--- src/rtl/assert_result_arbiter_pkg.sv ---
// -----------------------------------------------------------------------------
// assert_arb_pkg
// Shared types for the assertion result arbiter:
//   evt_t   - one result event as presented to the consumer (id, is_fail, overflow)
//   slot_t  - per-checker pending slot (valid, is_fail)
//   MAX_CHK - largest supported number of attached checkers
// -----------------------------------------------------------------------------
package assert_arb_pkg;

    localparam int MAX_CHK = 16;
    localparam int ID_W    = $clog2(MAX_CHK);

    typedef struct packed {
        logic [ID_W-1:0] id;
        logic            is_fail;
        logic            overflow;
    } evt_t;

    typedef struct packed {
        logic valid;
        logic is_fail;
    } slot_t;

    // Freshly loaded slot holding one event of the given type.
    function automatic slot_t new_slot(input logic is_fail);
        slot_t s;
        s.valid   = 1'b1;
        s.is_fail = is_fail;
        return s;
    endfunction

endpackage

--- src/rtl/assert_result_arbiter_if.sv ---
// -----------------------------------------------------------------------------
// assert_result_arbiter_if
// Valid/ready result-event channel from the arbiter to its consumer.
//   evt_valid    - event available (arbiter -> consumer)
//   evt_ready    - consumer accepts event (consumer -> arbiter)
//   evt_id       - source checker index
//   evt_is_fail  - 1 = fail event, 0 = pass event
//   evt_overflow - events from this checker were dropped before this one
// Modports: master (arbiter side), slave (consumer side).
// -----------------------------------------------------------------------------
interface assert_result_arbiter_if #(
    parameter int NUM_CHK = 4
);
    logic                       evt_valid;
    logic                       evt_ready;
    logic [$clog2(NUM_CHK)-1:0] evt_id;
    logic                       evt_is_fail;
    logic                       evt_overflow;

    modport master (
        output evt_valid,
        input  evt_ready,
        output evt_id,
        output evt_is_fail,
        output evt_overflow
    );

    modport slave (
        input  evt_valid,
        output evt_ready,
        input  evt_id,
        input  evt_is_fail,
        input  evt_overflow
    );
endinterface

--- src/rtl/assert_result_arbiter_rr.sv ---
// -----------------------------------------------------------------------------
// rr_arbiter
// Combinational round-robin selector. Searches req starting at last_grant+1
// (modulo NUM_CHK) and returns the first requester found.
//   req        - request vector, one bit per checker
//   last_grant - index granted most recently
//   gnt_oh     - one-hot grant (all zero when nothing requests)
//   gnt_idx    - index of the granted requester
//   gnt_valid  - at least one request present
// -----------------------------------------------------------------------------
module rr_arbiter #(
    parameter int NUM_CHK = 4
) (
    input  logic [NUM_CHK-1:0]         req,
    input  logic [$clog2(NUM_CHK)-1:0] last_grant,
    output logic [NUM_CHK-1:0]         gnt_oh,
    output logic [$clog2(NUM_CHK)-1:0] gnt_idx,
    output logic                       gnt_valid
);
    localparam int IDX_W = $clog2(NUM_CHK);

    // Rotating priority search: offset 1 is the checker right after last_grant.
    always_comb begin
        int              pos;
        logic [IDX_W-1:0] pos_idx;
        pos       = 0;
        pos_idx   = '0;
        gnt_oh    = '0;
        gnt_idx   = '0;
        gnt_valid = 1'b0;
        for (int k = 1; k <= NUM_CHK; k++) begin
            pos = int'(last_grant) + k;
            if (pos >= NUM_CHK) begin
                pos = pos - NUM_CHK;
            end else begin
                pos = pos;
            end
            pos_idx = IDX_W'(pos);
            if (!gnt_valid && req[pos_idx]) begin
                gnt_valid       = 1'b1;
                gnt_oh[pos_idx] = 1'b1;
                gnt_idx         = pos_idx;
            end else begin
                gnt_valid = gnt_valid;
            end
        end
    end

endmodule

--- src/rtl/assert_result_arbiter.sv ---
// -----------------------------------------------------------------------------
// assert_result_arbiter
// Collects pass/fail pulses from NUM_CHK assertion checkers into per-checker
// one-entry pending slots, arbitrates them round-robin onto a single
// registered valid/ready event channel, and keeps saturating fail counters.
//
// Ports:
//   clk        - clock, rising edge
//   rst        - asynchronous reset, active low
//   clr        - synchronous clear of slots, overflow bits, counters, output
//   chk_en     - per-checker enable mask
//   chk_pass   - per-checker assertion pass pulse
//   chk_fail   - per-checker assertion fail pulse
//   chk_active - per-checker assertion active flag
//   cnt_sel    - fail counter select
//   fail_cnt   - selected fail counter (0 when cnt_sel >= NUM_CHK)
//   any_active - OR of enabled active flags (combinational)
//   evt        - result event channel (assert_result_arbiter_if.master)
//
// Build option: define ASSERT_ARB_FAIL_PRIO_EN to serve pending fail slots
// ahead of pass slots; otherwise one round-robin covers all slots.
// -----------------------------------------------------------------------------
module assert_result_arbiter
    import assert_arb_pkg::*;
#(
    parameter int NUM_CHK = 4,
    parameter int CNT_W   = 16
) (
    input  logic                       clk,
    input  logic                       rst,
    input  logic                       clr,
    input  logic [NUM_CHK-1:0]         chk_en,
    input  logic [NUM_CHK-1:0]         chk_pass,
    input  logic [NUM_CHK-1:0]         chk_fail,
    input  logic [NUM_CHK-1:0]         chk_active,
    input  logic [$clog2(NUM_CHK)-1:0] cnt_sel,
    output logic [CNT_W-1:0]           fail_cnt,
    output logic                       any_active,
    assert_result_arbiter_if.master    evt
);
    localparam int IDX_W = $clog2(NUM_CHK);

    slot_t            slot_r [NUM_CHK];
    logic [NUM_CHK-1:0] ovf_r;
    logic [CNT_W-1:0] cnt_r  [NUM_CHK];
    logic [IDX_W-1:0] last_grant_r;
    logic             evt_valid_r;
    evt_t             evt_r;

    logic [NUM_CHK-1:0] acc_s;
    logic [NUM_CHK-1:0] req_all_s;
    logic [NUM_CHK-1:0] req_fail_s;
    logic [NUM_CHK-1:0] gnt_a_oh_s;
    logic [IDX_W-1:0]   gnt_a_idx_s;
    logic               gnt_a_vld_s;
    logic [NUM_CHK-1:0] gnt_oh_s;
    logic [IDX_W-1:0]   gnt_idx_s;
    logic               gnt_vld_s;
    logic               load_s;
    logic [NUM_CHK-1:0] grant_s;
    logic               id_hi_unused_s;

    assign acc_s   = chk_en & (chk_pass | chk_fail);
    // Output register takes a new event when empty or being consumed.
    assign load_s  = !evt_valid_r || evt.evt_ready;
    assign grant_s = gnt_oh_s & {NUM_CHK{load_s & gnt_vld_s}};

    // Request vectors derived from the pending slots.
    always_comb begin
        req_all_s  = '0;
        req_fail_s = '0;
        for (int i = 0; i < NUM_CHK; i++) begin
            req_all_s[i]  = slot_r[i].valid;
            req_fail_s[i] = slot_r[i].valid & slot_r[i].is_fail;
        end
    end

    rr_arbiter #(.NUM_CHK(NUM_CHK)) u_rr_all (
        .req        (req_all_s),
        .last_grant (last_grant_r),
        .gnt_oh     (gnt_a_oh_s),
        .gnt_idx    (gnt_a_idx_s),
        .gnt_valid  (gnt_a_vld_s)
    );

`ifdef ASSERT_ARB_FAIL_PRIO_EN
    logic [NUM_CHK-1:0] gnt_f_oh_s;
    logic [IDX_W-1:0]   gnt_f_idx_s;
    logic               gnt_f_vld_s;

    rr_arbiter #(.NUM_CHK(NUM_CHK)) u_rr_fail (
        .req        (req_fail_s),
        .last_grant (last_grant_r),
        .gnt_oh     (gnt_f_oh_s),
        .gnt_idx    (gnt_f_idx_s),
        .gnt_valid  (gnt_f_vld_s)
    );

    // Any pending fail beats every pending pass; passes only when no fail waits.
    always_comb begin
        if (gnt_f_vld_s) begin
            gnt_oh_s  = gnt_f_oh_s;
            gnt_idx_s = gnt_f_idx_s;
            gnt_vld_s = 1'b1;
        end else begin
            gnt_oh_s  = gnt_a_oh_s;
            gnt_idx_s = gnt_a_idx_s;
            gnt_vld_s = gnt_a_vld_s;
        end
    end
`else
    logic req_fail_unused_s;
    assign req_fail_unused_s = ^req_fail_s;
    assign gnt_oh_s  = gnt_a_oh_s;
    assign gnt_idx_s = gnt_a_idx_s;
    assign gnt_vld_s = gnt_a_vld_s;
`endif

    // Pending slots and sticky overflow bits: load, overwrite/drop, clear on grant.
    always_ff @(posedge clk or negedge rst) begin
        if (!rst) begin
            for (int i = 0; i < NUM_CHK; i++) begin
                slot_r[i] <= '0;
            end
            ovf_r <= '0;
        end else if (clr) begin
            for (int i = 0; i < NUM_CHK; i++) begin
                slot_r[i] <= '0;
            end
            ovf_r <= '0;
        end else begin
            for (int i = 0; i < NUM_CHK; i++) begin
                if (acc_s[i]) begin
                    if (!slot_r[i].valid || grant_s[i]) begin
                        slot_r[i] <= new_slot(chk_fail[i]);
                        ovf_r[i]  <= 1'b0;
                    end else begin
                        // Full and stalled: the new event is lost, but a fail
                        // must not be hidden behind a pending pass.
                        ovf_r[i] <= 1'b1;
                        if (chk_fail[i]) begin
                            slot_r[i].is_fail <= 1'b1;
                        end
                    end
                end else if (grant_s[i]) begin
                    slot_r[i] <= '0;
                    ovf_r[i]  <= 1'b0;
                end
            end
        end
    end

    // Saturating fail counters; every accepted fail counts, even if dropped.
    always_ff @(posedge clk or negedge rst) begin
        if (!rst) begin
            for (int i = 0; i < NUM_CHK; i++) begin
                cnt_r[i] <= '0;
            end
        end else if (clr) begin
            for (int i = 0; i < NUM_CHK; i++) begin
                cnt_r[i] <= '0;
            end
        end else begin
            for (int i = 0; i < NUM_CHK; i++) begin
                if (acc_s[i] && chk_fail[i] && (cnt_r[i] != {CNT_W{1'b1}})) begin
                    cnt_r[i] <= cnt_r[i] + CNT_W'(1);
                end
            end
        end
    end

    // Registered event output and round-robin pointer.
    always_ff @(posedge clk or negedge rst) begin
        if (!rst) begin
            evt_valid_r  <= 1'b0;
            evt_r        <= '0;
            last_grant_r <= IDX_W'(NUM_CHK - 1);
        end else if (clr) begin
            evt_valid_r <= 1'b0;
            evt_r       <= '0;
        end else if (load_s) begin
            if (gnt_vld_s) begin
                evt_valid_r    <= 1'b1;
                evt_r.id       <= ID_W'(gnt_idx_s);
                evt_r.is_fail  <= slot_r[gnt_idx_s].is_fail;
                evt_r.overflow <= ovf_r[gnt_idx_s];
                last_grant_r   <= gnt_idx_s;
            end else begin
                evt_valid_r <= 1'b0;
            end
        end
    end

    // Selected fail counter; out-of-range selects read as zero.
    always_comb begin
        fail_cnt = '0;
        if (32'(cnt_sel) < NUM_CHK) begin
            fail_cnt = cnt_r[cnt_sel];
        end else begin
            fail_cnt = '0;
        end
    end

    assign any_active = |(chk_active & chk_en);

    assign evt.evt_valid    = evt_valid_r;
    assign evt.evt_id       = evt_r.id[IDX_W-1:0];
    assign evt.evt_is_fail  = evt_r.is_fail;
    assign evt.evt_overflow = evt_r.overflow;
    assign id_hi_unused_s   = ^evt_r.id;

endmodule

--- src/flat_wrapper.sv ---
// flat-port wrapper written by rule: the top's interface ports become plain ports
module assert_result_arbiter_flat import assert_arb_pkg::*;
#(
    parameter int NUM_CHK = 4,
    parameter int CNT_W   = 16
)
  (clk, rst, clr, chk_en, chk_pass, chk_fail, chk_active, cnt_sel, fail_cnt, any_active, evt_evt_valid, evt_evt_ready, evt_evt_id, evt_evt_is_fail, evt_evt_overflow);
  assert_result_arbiter_if #(.NUM_CHK(NUM_CHK)) evt_i ();
  input  logic clk;
  input  logic rst;
  input  logic clr;
  input  logic [NUM_CHK-1:0] chk_en;
  input  logic [NUM_CHK-1:0] chk_pass;
  input  logic [NUM_CHK-1:0] chk_fail;
  input  logic [NUM_CHK-1:0] chk_active;
  input  logic [$clog2(NUM_CHK)-1:0] cnt_sel;
  output logic [CNT_W-1:0] fail_cnt;
  output logic any_active;
  output wire logic [$bits(evt_i.evt_valid)-1:0] evt_evt_valid;
  input wire logic [$bits(evt_i.evt_ready)-1:0] evt_evt_ready;
  output wire logic [$bits(evt_i.evt_id)-1:0] evt_evt_id;
  output wire logic [$bits(evt_i.evt_is_fail)-1:0] evt_evt_is_fail;
  output wire logic [$bits(evt_i.evt_overflow)-1:0] evt_evt_overflow;
  assign evt_evt_valid = evt_i.evt_valid;
  assign evt_i.evt_ready = evt_evt_ready;
  assign evt_evt_id = evt_i.evt_id;
  assign evt_evt_is_fail = evt_i.evt_is_fail;
  assign evt_evt_overflow = evt_i.evt_overflow;
  assert_result_arbiter #(.NUM_CHK(NUM_CHK), .CNT_W(CNT_W)) u_core (.clk(clk), .rst(rst), .clr(clr), .chk_en(chk_en), .chk_pass(chk_pass), .chk_fail(chk_fail), .chk_active(chk_active), .cnt_sel(cnt_sel), .fail_cnt(fail_cnt), .any_active(any_active), .evt(evt_i));
endmodule
--- config.mk ---
export PLATFORM = ihp-sg13g2
export DESIGN_NAME = assert_result_arbiter_flat
export DESIGN_NICKNAME = d
export VERILOG_FILES = /design/src/rtl/assert_result_arbiter_pkg.sv /design/src/rtl/assert_result_arbiter_if.sv /design/src/rtl/assert_result_arbiter_rr.sv /design/src/rtl/assert_result_arbiter.sv /design/src/flat_wrapper.sv
export SDC_FILE = /design/constraint.sdc
export NUM_CORES = 1
export LEC_CHECK = 0
export ABC_AREA = 0
export BUFFER_PORTS_ARGS = -buffer_cell sg13g2_buf_4
export CORE_MARGIN = 20
export CORE_UTILIZATION = 55
export CTS_CLUSTER_DIAMETER = 40
export DETAILED_ROUTE_END_ITERATION = 7
export PLACE_DENSITY = 0.76
export SLEW_MARGIN = 20
export SYNTH_ARGS = -nofsm -noshare
export SYNTH_HDL_FRONTEND = slang
export SYNTH_HIERARCHICAL = 1
export SYNTH_SLANG_ARGS = --single-unit
--- constraint.sdc ---
create_clock -name clk -period 1.2 [get_ports clk]
set_input_delay 0.18 -clock clk [delete_from_list [all_inputs] [get_ports clk]]
set_output_delay 0.18 -clock clk [all_outputs]
set_load 0.01 [all_outputs]
--- ihp-sg13g2_excerpts/config.mk ---
# Some lines of ihp-sg13g2/config.mk
# The design's config.mk overrides what is set with ?=.
export DONT_USE_CELLS += \
sg13g2_lgcp_1 \
sg13g2_sighold \
sg13g2_slgcp_1 \
sg13g2_dfrbp_2
export CORE_MARGIN ?= 17.5
export PLACE_DENSITY ?= 0.65
export MIN_ROUTING_LAYER    ?= Metal2
export MAX_ROUTING_LAYER    ?= Metal5
--- ihp-sg13g2_excerpts/tech.lef ---
# Some lines of ihp-sg13g2/lef/sg13g2_tech.lef
LAYER Metal1
  TYPE ROUTING ;
  DIRECTION HORIZONTAL ;
  PITCH 0.42 ;
  WIDTH 0.16 ;
END Metal1
LAYER Metal2
  TYPE ROUTING ;
  DIRECTION VERTICAL ;
  PITCH 0.48 ;
  WIDTH 0.20 ;
END Metal2
LAYER Metal3
  TYPE ROUTING ;
  DIRECTION HORIZONTAL ;
  PITCH 0.42 ;
  WIDTH 0.20 ;
END Metal3
LAYER Metal4
  TYPE ROUTING ;
  DIRECTION VERTICAL ;
  PITCH 0.48 ;
  WIDTH 0.20 ;
END Metal4
LAYER Metal5
  TYPE ROUTING ;
  DIRECTION HORIZONTAL ;
  PITCH 0.42 ;
  WIDTH 0.20 ;
END Metal5
# Some lines of ihp-sg13g2/lef/sg13g2_stdcell.lef
SITE CoreSite
  CLASS CORE ;
  SIZE 0.48 BY 3.78 ;
END CoreSite
--- ihp-sg13g2_excerpts/setRC.tcl ---
# Some lines of ihp-sg13g2/setRC.tcl
# kohm/um and pF/um, for estimates until the routed wires are extracted.
set_layer_rc -layer Metal2 -resistance 2.53519E-03 -capacitance 1.69121E-04
set_layer_rc -layer Metal3 -resistance 1.54329E-03 -capacitance 1.82832E-04
set_layer_rc -layer Metal4 -resistance 6.31424E-04 -capacitance 1.66454E-04
set_layer_rc -layer Metal5 -resistance 6.84051E-04 -capacitance 8.57431E-05
set_wire_rc -signal -resistance 2.07259E-03 -capacitance 1.73072E-04
set_wire_rc -clock -resistance 2.48603E-03 -capacitance 1.44812E-04
--- ihp-sg13g2_excerpts/cells.lib ---
/* An excerpt, not the whole library; the values are those that the flow read. Cells: for some kinds
   of gate, the type with the most total area after synthesis of the first run. It also covers part
   of the worst setup path after layout of the first run. Some of that path's arcs have their delay
   table, with only the index points near the path's slews and loads. Further tables are examples,
   with their first few index points only. Everything else is left out. */
/* ihp-sg13g2/lib/sg13g2_stdcell_typ_1p20V_25C.lib */
library (sg13g2_stdcell_typ_1p20V_25C) {
  delay_model : table_lookup;
  capacitive_load_unit (1,pf);
  leakage_power_unit : "1pW";
  time_unit : "1ns";
  voltage_unit : "1V";
  input_threshold_pct_fall : 50;
  input_threshold_pct_rise : 50;
  nom_temperature : 25;
  nom_voltage : 1.2;
  output_threshold_pct_fall : 50;
  output_threshold_pct_rise : 50;
  slew_lower_threshold_pct_fall : 20;
  slew_lower_threshold_pct_rise : 20;
  slew_upper_threshold_pct_fall : 80;
  slew_upper_threshold_pct_rise : 80;
  operating_conditions (sg13g2_stdcell_typ_1p20V_25C) {
    process : 1;
    temperature : 25;
    voltage : 1.2;
  }
  power_lut_template (POWER_7x7ds1) {
    variable_1 : input_transition_time;
    variable_2 : total_output_net_capacitance;
  }
  lu_table_template (TIMING_DELAY_7x7ds1) {
    variable_1 : input_net_transition;
    variable_2 : total_output_net_capacitance;
  }
  power_lut_template (passive_POWER_7x1ds1) {
    variable_1 : input_transition_time;
  }
  cell (sg13g2_buf_1) {
    area : 7.2576;
    pin (X) {
      direction : "output";
      function : "A";
      timing () {
        related_pin : "A";
        timing_sense : positive_unate;
        timing_type : combinational;
        cell_rise (TIMING_DELAY_7x7ds1) {
          index_1 ("0.0186, 0.0966");
          index_2 ("0.0234, 0.039");
          values ( \
            "0.115315, 0.158891", \
            "0.149228, 0.192875" \
          );
        }
      }
    }
    pin (A) {
      direction : "input";
      capacitance : 0.00226339;
    }
  }
  cell (sg13g2_buf_4) {
    area : 14.5152;
    pin (X) {
      direction : "output";
      function : "A";
      timing () {
        related_pin : "A";
        timing_sense : positive_unate;
        timing_type : combinational;
        cell_rise (TIMING_DELAY_7x7ds1) {
          index_1 ("0.0186, 0.0966");
          index_2 ("0.001, 0.0936, 0.156");
          values ( \
            "0.0708627, 0.146472, 0.190494", \
            "0.112562, 0.189354, 0.233147" \
          );
        }
      }
    }
    pin (A) {
      direction : "input";
      capacitance : 0.00370215;
    }
  }
  cell (sg13g2_dfrbpq_1) {
    area : 48.9888;
    cell_leakage_power : 510.516;
    pin (Q) {
      direction : "output";
      function : "IQ";
      timing () {
        related_pin : "CLK";
        timing_sense : non_unate;
        timing_type : rising_edge;
        cell_rise (TIMING_DELAY_7x7ds1) {
          index_1 ("0.0186, 0.0966");
          index_2 ("0.001, 0.0234, 0.039");
          values ( \
            "0.156312, 0.221556, 0.264872", \
            "0.193883, 0.259702, 0.303134" \
          );
        }
      }
    }
    pin (CLK) {
      direction : "input";
      capacitance : 0.00276968;
      internal_power () {
        rise_power (passive_POWER_7x1ds1) {
          index_1 ("0.0186, 0.0966");
          values ( \
            "0.0110468, 0.0106605" \
          );
        }
      }
    }
    pin (D) {
      direction : "input";
      capacitance : 0.00141962;
    }
    pin (RESET_B) {
      direction : "input";
      capacitance : 0.00508666;
    }
    ff (IQ,IQN) {
      clear : "RESET_B'";
      clocked_on : "CLK";
      next_state : "D";
    }
  }
  cell (sg13g2_mux4_1) {
    area : 38.1024;
    cell_leakage_power : 464.975;
    pin (X) {
      direction : "output";
      function : "(A0*(!S0*!S1))+(A1*(S0*!S1))+(A2*(!S0*S1))+(A3*(S0*S1))";
      timing () {
        related_pin : "A2";
        timing_sense : positive_unate;
        timing_type : combinational;
        cell_rise (TIMING_DELAY_7x7ds1) {
          index_1 ("0.0966, 0.174");
          index_2 ("0.001, 0.0234");
          values ( \
            "0.176387, 0.257096", \
            "0.204682, 0.286403" \
          );
        }
      }
      internal_power () {
        related_pin : "S1";
        rise_power (POWER_7x7ds1) {
          index_1 ("0.0186, 0.0966");
          index_2 ("0.001, 0.0234");
          values ( \
            "0.00743647, 0.00773567", \
            "0.00772987, 0.00809227" \
          );
        }
      }
    }
    pin (A0) {
      direction : "input";
      capacitance : 0.0027824;
    }
    pin (A1) {
      direction : "input";
      capacitance : 0.00275974;
    }
    pin (A2) {
      direction : "input";
      capacitance : 0.00278105;
    }
    pin (A3) {
      direction : "input";
      capacitance : 0.00284281;
    }
    pin (S0) {
      direction : "input";
      capacitance : 0.00824878;
    }
    pin (S1) {
      direction : "input";
      capacitance : 0.00501805;
    }
  }
  cell (sg13g2_o21ai_1) {
    area : 9.072;
    cell_leakage_power : 126.64;
    pin (Y) {
      direction : "output";
      function : "!((A1+A2)*B1)";
    }
    pin (A1) {
      direction : "input";
      capacitance : 0.00337155;
    }
    pin (A2) {
      direction : "input";
      capacitance : 0.0033406;
    }
    pin (B1) {
      direction : "input";
      capacitance : 0.00320963;
    }
  }
  cell (sg13g2_xnor2_1) {
    area : 14.5152;
    cell_leakage_power : 194.767;
    pin (Y) {
      direction : "output";
      function : "!(A^B)";
    }
    pin (A) {
      direction : "input";
      capacitance : 0.00562179;
    }
    pin (B) {
      direction : "input";
      capacitance : 0.00508831;
    }
  }
}
# ---- After elaboration in Yosys (flattened, before gate mapping)
# Cells that the tools add are included.
dict set report word_totals {
  ff_bits 83
  input_bits 22
  out_inout_bits 22
  word_cells 205
}
dict set report op_classes {
  n_addsub 12
  magnitude_cmp 15
  eq_ne 12
  n_mux 85
  n_bitwise 11
  n_reduce_logical 49
}
# op n
set op_table {}
lappend op_table {{$mux W16} 6}
lappend op_table {{$add A16 B1 Y16 const B} 4}
lappend op_table {{$mux W64} 1}
lappend op_table {{$ne A16 B16 Y1 const B} 4}
lappend op_table {{$mux W1} 42}
lappend op_table {{$bmux W16 S2} 1}
lappend op_table {{$mux W2} 16}
lappend op_table {{$mux W4} 8}
lappend op_table {{$reduce_and A2 Y1} 9}
lappend op_table {{$ne A4 B4 Y1 const B} 4}
lappend op_table {{$or A4 B4 Y4} 4}
lappend op_table {{$ge A3 B3 Y1 const B} 5}
lappend op_table {{$logic_and A1 B1 Y1} 15}
lappend op_table {{$lt A2 B3 Y1 const B} 5}
lappend op_table {{$and A4 B4 Y4} 3}
lappend op_table {{$ne A3 B3 Y1 const B} 4}
lappend op_table {{$reduce_bool A2 Y1} 6}
lappend op_table {{$reduce_bool A3 Y1} 4}
lappend op_table {{$bmux W1 S2} 5}
lappend op_table {{$demux W1 S2} 4}
lappend op_table {{$ge A2 B1 Y1 const B} 4}
lappend op_table {{$logic_not A1 Y1} 8}
lappend op_table {{$mux W8} 1}
lappend op_table {{$sub A2 B1 Y2 const B} 4}
lappend op_table {{11 further kinds} 17}

# ---- Longest topological paths before layout
# Gate-level depths: netlist of the first run.
dict set report depth {
  word_depth 22
  mapped_depth 7
  depth_no_buf 7
}

# ---- By module
# Netlist of the first run, hierarchy kept.
# mod n_inst cells_each area_per_inst_um2 seq_area_each_um2
set by_module_without_submodules {}
lappend by_module_without_submodules {assert_result_arbiter 1 481 8569.3 4066.1}
lappend by_module_without_submodules {rr_arbiter 1 30 283.0 0.0}

# ---- Worst setup path before layout of the first run
# OpenSTA, ideal clock, no wires.
dict set report synth_path {
  path_kind {register to register}
  start {register u_core.slot_r (netlist bit u_core/req_all_s[1])}
  end {register u_core.evt_r (netlist bit u_core/evt.evt_is_fail)}
  setup_time_ns 0.126
  arrival_ns 0.920
  t_required_ns 1.074
  path_slack_ns 0.154
  path_stages_with_launch 7
  n_path_buf 0
  period_less_slack_ns 1.046
  path_cell_list {dfrbpq_1 > nand2b_1 > a21oi_2 > or3_1 > mux4_1 > nand2_1 > a21oi_1}
}
dict set report synth_between {
  elab_chain_cells 19
  elab_cells_between_ends 31
  classes_between {22 x mux; 1 x bitwise; 8 x reduce/logical}
}
# item line_no
set synth_rtl {}
lappend synth_rtl {{start: declaration} assert_result_arbiter.sv:43} ;# slot_t slot_r [NUM_CHK];
lappend synth_rtl {{start signal: indexed assignment} assert_result_arbiter.sv:135} ;# slot_r[i] <= new_slot(chk_fail[i]);
lappend synth_rtl {{$bmux W1 S2} assert_result_arbiter_rr.sv:39} ;# if (!gnt_valid && req[pos_idx]) begin
lappend synth_rtl {{$mux W1 (not written as such)} assert_result_arbiter_rr.sv:39}
lappend synth_rtl {{$mux W1} assert_result_arbiter_rr.sv:39}
lappend synth_rtl {{$logic_not A1 Y1} assert_result_arbiter_rr.sv:39}
lappend synth_rtl {{$logic_and A1 B1 Y1} assert_result_arbiter_rr.sv:39}
lappend synth_rtl {{$mux W1} assert_result_arbiter_rr.sv:39}
lappend synth_rtl {{$logic_not A1 Y1} assert_result_arbiter_rr.sv:39}
lappend synth_rtl {{$logic_and A1 B1 Y1} assert_result_arbiter_rr.sv:39}
lappend synth_rtl {{(+3 left out)} --}
lappend synth_rtl {{$mux W2 *} assert_result_arbiter_rr.sv:39}
lappend synth_rtl {{net u_core.gnt_a_idx_s[0]} assert_result_arbiter.sv:54} ;# logic [IDX_W-1:0] gnt_a_idx_s;
lappend synth_rtl {{$not A2 Y3 (not written as such) *} assert_result_arbiter.sv:185} ;# evt_r.is_fail <= slot_r[gnt_idx_s].is_fail;
lappend synth_rtl {{$bmux W2 S2 *} assert_result_arbiter.sv:185}
lappend synth_rtl {{$mux W1 (not written as such) * (2 in series)} assert_result_arbiter.sv:185}
lappend synth_rtl {{$mux W4 *} assert_result_arbiter.sv:182} ;# if (gnt_vld_s) begin
lappend synth_rtl {{$mux W4 *} assert_result_arbiter.sv:181} ;# end else if (load_s) begin
lappend synth_rtl {{$mux W4 *} assert_result_arbiter.sv:178} ;# end else if (clr) begin
lappend synth_rtl {{end: declaration} assert_result_arbiter.sv:48} ;# evt_t evt_r;
# The timed path passes the listed nets; every way through them passes the cells marked *. The select of a mux whose other input is x is not followed.
# A chain may end at the register's enable or synchronous reset.

# ---- Worst setup path in the final report of the first run
dict set report layout_path {
  start {register u_core/cnt_r[18] (netlist bit)}
  end {output port fail_cnt[2]}
}
dict set report layout_between {
  elab_chain_cells 3
}
# item line_no
set layout_rtl {}
lappend layout_rtl {{start: declaration} assert_result_arbiter.sv:45} ;# logic [CNT_W-1:0] cnt_r [NUM_CHK];
lappend layout_rtl {{start signal: indexed assignment} assert_result_arbiter.sv:166} ;# cnt_r[i] <= cnt_r[i] + CNT_W'(1);
lappend layout_rtl {{$bmux W16 S2} assert_result_arbiter.sv:198} ;# fail_cnt = cnt_r[cnt_sel];
lappend layout_rtl {{$mux W16 (not written as such) (2 in series)} assert_result_arbiter.sv:198}
lappend layout_rtl {{end: declaration} flat_wrapper.sv:17} ;# output logic [CNT_W-1:0] fail_cnt;
# No other way between the ends. The select of a mux whose other input is x is not followed.

# ---- Use of the excerpt's cells after synthesis of the first run
# lib_cell n total_area_um2
set synth_cells_by_type {}
lappend synth_cells_by_type {dfrbpq_1 83 4066.1}
lappend synth_cells_by_type {mux4_1 18 685.8}
lappend synth_cells_by_type {o21ai_1 68 616.9}
lappend synth_cells_by_type {xnor2_1 39 566.1}
lappend synth_cells_by_type {buf_1 27 196.0}
lappend synth_cells_by_type {buf_4 2 29.0}
lappend synth_cells_by_type {{types not in the excerpt (29)} 274 2692.4}
lappend synth_cells_by_type {{all cells} 511 8852.3}

# ---- Slew, load and delay along the final worst setup path of the first run
# Extracted parasitics: loads include the wires, and delays are computed at the effective capacitance, not at the whole load.
dict set report layout_path_start {
  path_kind {register to output}
  launch_clk_at_ns 0.3374
}
# lib_cell pins edges wire_delay_in_ns in_slew_ns fanout load_cap_pF arc_delay_ns out_arrival_ns
set layout_path_arcs {}
lappend layout_path_arcs {dfrbpq_1 {CLK -> Q} {rise -> rise} 0.0000 0.0344 2 0.0061 0.1789 0.5163}
lappend layout_path_arcs {buf_1 {A -> X} {rise -> rise} 0.0000 0.0356 3 0.0237 0.1233 0.6396}
lappend layout_path_arcs {mux4_1 {A2 -> X} {rise -> rise} 0.0004 0.1027 1 0.0140 0.2253 0.8653}
lappend layout_path_arcs {buf_4 {A -> X} {rise -> rise} 0.0003 0.0766 1 0.0129 0.1116 0.9772}
dict set report layout_path_end {
  arrival_ns 0.9774
  t_required_ns 1.0200
  path_slack_ns 0.0426
}

==> flow_summary.ini, run 1 <==
[outcome]
status = finished, violations left
violations = max-fanout violations

[clocking]
cts.clk_slew.worst_paths_ns = 0.04
cts_buffers = 17
clkSinkCount = 83
cts_max_level = 4
cts.hold.buffers_added = 0
clk_latency_ns = 0.34
clockBufferDepth = 2
cts_tree = built
cts.root.buffer_cell = buf_4

[synthesis]
synthFlopType = dfrbpq_1
synth.top_cell.area_share_pct = 45.9
yosys_warnings = 5
yosys.cell_types.count = 35
synth_seq_area_share_pct = 45.9
syn-cell-area_mm2 = 0.00885
synth_top_area_cell = dfrbpq_1
synth_common_cells = dfrbpq_1, o21ai_1, xnor2_1, nand2_1, buf_1
yosysMostFrequentCell = dfrbpq_1
syn_nets = 533
synth-seq-cells = 83
syn_inst = 511
synthTopCellsByArea = dfrbpq_1, mux4_1, o21ai_1
avgSynthCellArea_um2 = 17.3

[route]
post_drt_wl_per_cell_um = 29.3
dr.pass1.iters = 4
via_per_inst = 6.95
drc = 0
drt-total-wl_mm = 18.7
num_vias = 4447
ant_nets = 0
drt_iter0_drc = 280

[grt]
grt_overflow_total = 0
metal2_usage_pct = 23.9
use_metal3_pct = 14.0
grt_util_all_layers_pct = 9.20
grt_max_degree = 17
grt.busiest_layer = Metal2
grt_pass1_vias = 4370
grt_pass1_wl_mm = 29.7
grt_antenna_before_repair = 0
grt_util_metal4_pct = 0.0322

[sta]
holdWs_ns = 0.0375
period_share_pct = 96.4
relSlewSlack_pct = 89.0
clock_skew_ns = 0.00413
finalSetupTns_ns = 0
setup_viol = 0
hold_viol = 0
drv_fanout = 1
worst_slew_pin_slew_ns = 0.277
slew_viol_final = 0
min_period_ns = 1.16
fmax_ghz = 0.864
fin_ws_ns = 0.0426

[placement]
place_congestion = 0.544
io_buffers = 43
post-dp-hpwl_mm = 14.6
dpl_cell_area_mm2 = 0.00980
dp_slack_ns = 0.0209
placedCellCount = 600

[final_layout]
antenna_cells = 0
fin_cells = 640
nNetsFinal = 651
final_core_util_pct = 68.3
fillCellCount = 717
design_area_mm2 = 0.0104
area_growth_pct = 17.7
layout-drive-gt1-share_pct = 19.1

[floorplanning]
ioPinCount = 44
n_tap_cell = 0
die_h_um = 167
dieArea_mm2 = 0.0278
core_mm2 = 0.0153
rows = 32
start_util_pct = 58.0
fp.dieW_um = 167

[worst_hold_path]
min_from = clr
hold_path.class = input pin to flop
hold_depth = 2

[critical_path]
r2r_start = u_core/cnt_r[4]$_DFFE_PN0P_
start_kind = flop
criticalPathCategory = flop to output port
arrival_ns = 0.98
timing.critical_path.slowest_cell_delay_ns = 0.23
reg2regPathDepth = 6
cp_cell_sequence = buf_1 > mux4_1 > buf_4
cp_num_buf_inv = 2
cp_max_fo = 3
cp_slowest_cell = mux4_1
worst-path-stages = 3
crit_family = multiplexers
worstSetupEndpointType = output port
cp.required_ns = 1.02
critPathLaunch = u_core/cnt_r[18]$_DFFE_PN0P_

[pwr]
ir_drop_v = 0.0100
power_density_mw_per_mm2 = 611
finalPower_mw = 6.37
p_leak_nw = 368

[job]
cap_violations = 0
-- layout by cell type (no fill, tap or decap), types with 25 or more instances in the layout --
| cell type | instances |
|---|---|
| a21oi_1 | 25 |
| xnor2_1 | 39 |
| buf_1 | 60 |
| buf_4 | 52 |
| inv_1 | 36 |
| nand3_1 | 25 |
| dfrbpq_1 | 76 |
| buf_2 | 33 |
| nand2_1 | 38 |
| o21ai_1 | 68 |
-- state kept, by name, summed over array words and instances, names as in the netlist --
name / count
u_core/cnt_r: 64
u_core/ovf_r: 4
u_core/req_all_s: 4
u_core/slot_r: 4
u_core/evt.evt_id: 2
u_core/last_grant_r: 2
u_core/evt.evt_is_fail: 1
u_core/evt.evt_overflow: 1
u_core/evt.evt_valid: 1
-- report_power, final --
group	switching (mW)	total (mW)	internal (mW)
logic	0.328	0.643	0.315
registers	0.0536	3.92	3.86
clock network	0.773	1.81	1.04
-- logic make-up after synthesis --
group | count (synthesis) | share of synthesized area, %
DFF | 83 | 45.9
AOI/OAI and AO/OA | 103 | 11.0
buffers and inverters | 71 | 6.17
and+or+nand+nor | 178 | 19.5
muxes | 23 | 8.77
xor gates and xnor gates | 53 | 8.69
-- what timing repair did --
| action | CTS | global route |
|---|---|---|
| setup buffers | 1 | 11 |
| pin swaps | 1 | 9 |
| resized for setup | 2 | 25 |
| endpoints found under the hold margin | 0 | 0 |
| endpoints found under the setup margin | 5 | 61 |
-- layout make-up --
| type | instances | area (um2) | area share (%) |
|---|---|---|---|
| clock buffer | 17 | 392 | 3.76 |
| clock inverter | 13 | 70.8 | 0.679 |
| inverter | 25 | 140 | 1.34 |
| multi-input combinational | 357 | 4240 | 40.7 |
| sequential | 83 | 4080 | 39.1 |
| timing repair buffer | 145 | 1500 | 14.4 |
-- routing by layer --
metal / wire length, um / share of wire [%]
Metal5: 9 / 0.048
Metal3: 8110 / 43
Metal2: 9820 / 52
Metal4: 793 / 4.2
-- path summary, 6_finish.rpt --
path,slack [ns],to
worst min-delay path,0.04,u_core/cnt_r[55]$_DFFE_PN0P_
worst min register to register,0.31,u_core/evt.evt_id[1]$_DFFE_PN0P_
min in group asynchronous,0.06,u_core/cnt_r[43]$_DFFE_PN0P_
worst max-delay path,0.04,fail_cnt[2]
worst max register to register,0.06,u_core/cnt_r[14]$_DFFE_PN0P_
max in group asynchronous,0.67,u_core/cnt_r[61]$_DFFE_PN0P_
Power figures use the tool's default switching activity.
==> inputs of run 2 (changes only) <==
--- a/config.mk
+++ b/config.mk
@@ -7,7 +7,7 @@
 export LEC_CHECK = 0
 export ABC_AREA = 0
 export BUFFER_PORTS_ARGS = -buffer_cell sg13g2_buf_4
-export CORE_MARGIN = 20
+export CORE_MARGIN = 30
 export CORE_UTILIZATION = 55
 export CTS_CLUSTER_DIAMETER = 40
 export DETAILED_ROUTE_END_ITERATION = 7
==> run 2 against run 1 <==
  * The run ends with max-fanout violations, negative setup slack unresolved
  * Critical endpoint is now u_core/cnt_r[25]$_DFFE_PN0P_
  * Maximum frequency is 4.2% lower
  * Register-to-register slack worse by 0.07 ns
  * Cell count is 0.78% higher
  * Sequential cell count stayed put
  * Power is 0.23% lower
  * Die area is 25% higher
  * Setup slack worse by 0.050 ns
  * First-iteration DRC count is 13% lower
  * Largest cell class unchanged
  * Sequential power hardly changed
  * Count of clock-buffer cells in the layout stayed put
==> flow_summary.ini, run 2 (same netlist as run 1, synthesis figures left out) <==
[outcome]
status = finished, violations left
violations = max-fanout violations, negative setup slack

[floorplanning]
core_mm2 = 0.0157
dieArea_mm2 = 0.0349
die_h_um = 187
ioPinCount = 44
rows = 33
n_tap_cell = 0
fp.dieW_um = 187
start_util_pct = 56.2

[final_layout]
nNetsFinal = 656
fillCellCount = 744
area_growth_pct = 18.1
final_common_cell = dfrbpq_1
antenna_cells = 0
largest_reg_flops = 64
final_cell_mix = dfrbpq_1, o21ai_1, buf_1, buf_4, xnor2_1
layout-drive-gt1-share_pct = 18.6
top_register = u_core/cnt_r

[clocking]
cts.hold.buffers_added = 0
cts_tree = built
cts_max_level = 4
clockBufferDepth = 2
cts.root.buffer_cell = buf_4
clk_latency_ns = 0.34
clkSinkCount = 83
cts.clk_slew.worst_paths_ns = 0.04
cts_buffers = 17

[job]
cap_violations = 0

[route]
num_vias = 4428
post_drt_wl_per_cell_um = 29.5
dr.pass1.iters = 5
via_per_inst = 6.87
drt_iter0_drc = 244
drc = 0
drt-total-wl_mm = 19.0
ant_nets = 0

[critical_path]
arrival_ns = 1.43
cp.required_ns = 1.42
start_kind = flop
cp_max_fo = 6
worstSetupEndpointType = flop
criticalPathCategory = flop to flop

[sta]
holdWs_ns = 0.0463
finalSetupTns_ns = -0.00772
clock_skew_ns = 0.00295
relSlewSlack_pct = 89.5
period_share_pct = 101
fin_ws_ns = -0.00772
min_period_ns = 1.21
hold_viol = 0
worst_slew_pin_slew_ns = 0.264
rsz0062_at_grt = true
setup_viol = 1
fmax_ghz = 0.828
slew_viol_final = 0
drv_fanout = 1

[pwr]
p_leak_nw = 398
finalPower_mw = 6.36
power_density_mw_per_mm2 = 608
ir_drop_v = 0.0238

[grt]
grt_pass1_wl_mm = 28.9
grt_util_all_layers_pct = 7.32
grt_max_degree = 17
grt_overflow_total = 0
grt_antenna_before_repair = 0
grt_pass1_vias = 4286

[worst_hold_path]
hold_path.class = input pin to flop

[placement]
place_congestion = 0.495
io_buffers = 43
post-dp-hpwl_mm = 15.0
-- run 2: cell types whose count changed in the layout (fill, tap and decap cells not counted) --
cell	delta
buf_2	+4
dfrbpq_1	+4
dfrbpq_2	-4
buf_1	+3
buf_4	-3
buf_8	+1
-- run 2: through the flow --
step	instance area [um2]	setup slack, ns	util, %	std cells
after global routing	10500	-0.0386	66.4	645
after floorplan	8850	0.154	-	511
after global placement	9880	0.0796	62.8	610
after CTS	10300	0.0143	65.7	639
after detailed placement	9880	0.0250	62.8	610
final	10500	-0.00772	66.4	645
-- run 2: path summary, 6_finish.rpt --
path,from,endpoint,slack [ns],cells after the start
setup / recovery,u_core/cnt_r[19]$_DFFE_PN0P_,u_core/cnt_r[25]$_DFFE_PN0P_,-0.008,6
hold reg to reg,u_core/last_grant_r[1]$_DFFE_PN1P_,u_core/last_grant_r[1]$_DFFE_PN1P_,0.30,2
max in group asynchronous,rst,u_core/evt.evt_id[0]$_DFFE_PN0P_,0.75,3
min in group asynchronous,rst,u_core/cnt_r[29]$_DFFE_PN0P_,0.07,1
setup reg to reg,u_core/cnt_r[19]$_DFFE_PN0P_,u_core/cnt_r[25]$_DFFE_PN0P_,-0.008,6
hold / removal,clr,u_core/cnt_r[60]$_DFFE_PN0P_,0.05,2
-- run 2: cell type report --
type,instances,area [um2],share of cell area (%)
clock buffer,17,392,3.75
clock inverter,13,70.8,0.677
inverter,25,140,1.34
multi-input combinational,357,4240,40.6
sequential,83,4070,39.0
timing repair buffer,150,1540,14.7
-- run 2: timing repair --
item / 4_1_cts / 5_1_grt
setup endpoints to repair: 4 / 25
resized for setup: 3 / 15
setup buffers: 0 / 6
pin swaps: 0 / 6
-- run 2: where the power goes --
part	total, mW	internal (mW)	switching [mW]
Clock	1.80	1.04	0.757
Combinational	0.651	0.320	0.330
Sequential	3.91	3.86	0.0498
-- run 2: layer usage --
metal / global-route usage, % / up-vias / wire (um)
Metal5: 0 / - / 26
Metal4: 0.181 / 4 / 1050
Metal2: 19.0 / 2071 / 10000
Metal3: 11.0 / 185 / 7910
Metal1: - / 2168 / -
-- run 2: worst max-delay path: stages (launching register included) --
cell and delay (ns):
dfrbpq_1 0.21, nand4_1 0.14, buf_1 0.16, buf_1 0.15, nor4_1 0.23, xnor2_1 0.14
o21ai_1 0.07
==> inputs of run 3 (changes only) <==
--- a/config.mk
+++ b/config.mk
@@ -6,12 +6,13 @@
 export NUM_CORES = 1
 export LEC_CHECK = 0
 export ABC_AREA = 0
-export BUFFER_PORTS_ARGS = -buffer_cell sg13g2_buf_4
 export CORE_MARGIN = 30
 export CORE_UTILIZATION = 55
 export CTS_CLUSTER_DIAMETER = 40
 export DETAILED_ROUTE_END_ITERATION = 7
-export PLACE_DENSITY = 0.76
+export DONT_BUFFER_PORTS = 1
+export HOLD_SLACK_MARGIN = 0.1
+export PLACE_DENSITY = 0.73
 export SLEW_MARGIN = 20
 export SYNTH_ARGS = -nofsm -noshare
 export SYNTH_HDL_FRONTEND = slang
==> run 3 against run 2 <==
  * The flow finishes with violations (negative hold slack, max-fanout violations)
  * Design area down 6.0%
  * Via count fell by 3.3%
  * First-iteration DRC count grew 32%
  * Worst hold slack lost 0.099 ns
  * Utilization shrank 4.0 points
  * Sequential share of layout area is 2.6 points higher
  * Critical path type unchanged
  * Critical endpoint is now u_core/cnt_r[44]$_DFFE_PN0P_
==> flow_summary.ini, run 3 (same netlist as run 1, synthesis figures left out) <==
[final_layout]
final_core_util_pct = 62.4
layout-drive-gt1-share_pct = 10.2
antenna_cells = 0
top_register = u_core/cnt_r
area_growth_pct = 11.0
fillCellCount = 758
final_cell_mix = dfrbpq_1, o21ai_1, buf_1, xnor2_1
nNetsFinal = 592
largest_reg_flops = 64
fin_cells = 581
final_common_cell = dfrbpq_1

[worst_hold_path]
hold_path.class = input pin to asynchronous set/reset pin

[sta]
finalSetupTns_ns = 0
setup_viol = 0
worst_slew_pin_slew_ns = 0.275
min_period_ns = 1.18
drv_fanout = 2
hold_viol = 83
clock_skew_ns = 0.00523
period_share_pct = 98.0
fin_ws_ns = 0.0243
relSlewSlack_pct = 89.0
slew_viol_final = 0
holdWs_ns = -0.0524
fmax_ghz = 0.851

[clocking]
cts_max_level = 4
clkSinkCount = 83
cts_buffers = 17
cts.clk_slew.worst_paths_ns = 0.04
clk_latency_ns = 0.34
cts_tree = built
clockBufferDepth = 2
cts.root.buffer_cell = buf_4

[critical_path]
arrival_ns = 1.38
r2r_start = u_core/cnt_r[42]$_DFFE_PN0P_
r2r_slack_ns = 0.02
cp_slowest_cell = nand4_1
r2r-end = u_core/cnt_r[44]$_DFFE_PN0P_
cp_max_fo = 4
criticalPathCategory = flop to flop
start_kind = flop
worstSetupEndpointType = flop
timing.critical_path.slowest_cell_delay_ns = 0.22
reg2regPathDepth = 6
cp_cell_sequence = nand4_1 > nor3_1 > nand4_1 > buf_1 > buf_1 > o21ai_1
cp.required_ns = 1.41
critPathLaunch = u_core/cnt_r[42]$_DFFE_PN0P_
crit_path_end = u_core/cnt_r[44]$_DFFE_PN0P_

[grt]
grt.busiest_layer = Metal2
grt_max_degree = 84
grt_util_all_layers_pct = 6.92
use_metal3_pct = 10.3
grt_pass1_wl_mm = 27.1
metal2_usage_pct = 18.3
grt_util_metal4_pct = 0
grt_antenna_before_repair = 0
grt_pass1_vias = 3861
grt_overflow_total = 0

[floorplanning]
core_mm2 = 0.0157
start_util_pct = 56.2
n_tap_cell = 0
rows = 33
ioPinCount = 44
die_h_um = 187
fp.dieW_um = 187
dieArea_mm2 = 0.0349

[route]
ant_nets = 0
num_vias = 4280
drt-total-wl_mm = 19.1
dr.pass1.iters = 4
wl_metal4_mm = 1.33
drt-metal2-wl_mm = 9.70
post_drt_wl_per_cell_um = 32.9
wl_metal3_mm = 8.11
drc = 0
via_per_inst = 7.37
drt_iter0_drc = 323

[placement]
io_buffers = 0
place_congestion = 0.492
placedCellCount = 517
post-dp-hpwl_mm = 12.9
dp_slack_ns = 0.0168

[outcome]
status = finished, violations left
violations = negative hold slack, max-fanout violations

[pwr]
ir_drop_v = 0.00849
combPwrFrac_pct = 8.1
p_clk_share_pct = 29.1
switching_share_pct = 17.2
finalPower_mw = 6.24
switchingPower_mw = 1.08
seq_power_share_pct = 62.8
power_density_mw_per_mm2 = 636
p_int_mw = 5.17
p_leak_nw = 429

[job]
cap_violations = 0
[run 3: cell count changes in the layout (fill, tap and decap cells not counted), sizes merged]
cell         previous run  this run
buf                   167        86
dlygate4sd3             0        17
[run 3: worst min-delay path by stage]
stage,end,slack (ns),cells after the start
after floorplan,u_core/last_grant_r[0]$_DFFE_PN1P_,0.27,2
after global routing,u_core/cnt_r[50]$_DFFE_PN0P_,-0.06,0
after global placement,u_core/last_grant_r[1]$_DFFE_PN1P_,0.29,2
final,u_core/cnt_r[48]$_DFFE_PN0P_,-0.05,0
after CTS,u_core/slot_r[4]$_DFFE_PN0P_,-0.08,1
after detailed placement,u_core/slot_r[4]$_DFFE_PN0P_,0.29,1
[run 3: repair_timing]
action / CTS / global route
pin swaps: 1 / 13
setup buffers: 0 / 16
hold buffers: 6 / 12
gates resized for setup: 2 / 20
endpoints found under the setup margin: 2 / 64
endpoints found under the hold margin: 162 / 156
[run 3: cell type report]
cell class	instances	area [um2]	area share (%)
timing repair buffer	86	873	8.88
clock inverter	13	70.8	0.720
multi-input combinational	357	4270	43.4
clock buffer	17	392	3.99
inverter	25	140	1.42
sequential	83	4080	41.5
[run 3: critical path: cells and delay by family, from the launching register on]
family,cells,cell delay [ns]
compound gates,1,0.05
buf+inv,2,0.20
simple gates,3,0.60
flops,1,0.20
[run 3: power groups by stage]
stage,registers (mW),logic (mW),clock network (mW)
floorplan,3.94,0.394,0
global placement,3.96,0.405,0
detailed placement,3.96,0.416,0
CTS,3.92,0.431,1.83
global route,3.93,0.552,1.94
finish,3.92,0.507,1.82
[run 3: metrics by stage]
| stage | area (um2) | hold slack (ns) |
|---|---|---|
| finish | 9820 | -0.0524 |
| global route | 9820 | -0.0593 |
| CTS | 9410 | -0.0757 |
| detailed placement | 8840 | 0.289 |
| global placement | 8840 | 0.285 |
| floorplan | 8850 | 0.270 |
[run 3: layer usage]
| metal | share of wire [%] | up-vias |
|---|---|---|
| Metal1 | - | 2036 |
| Metal2 | 51 | 2027 |
| Metal3 | 42 | 217 |
| Metal4 | 6.9 | 0 |
| Metal5 | 0 | - |
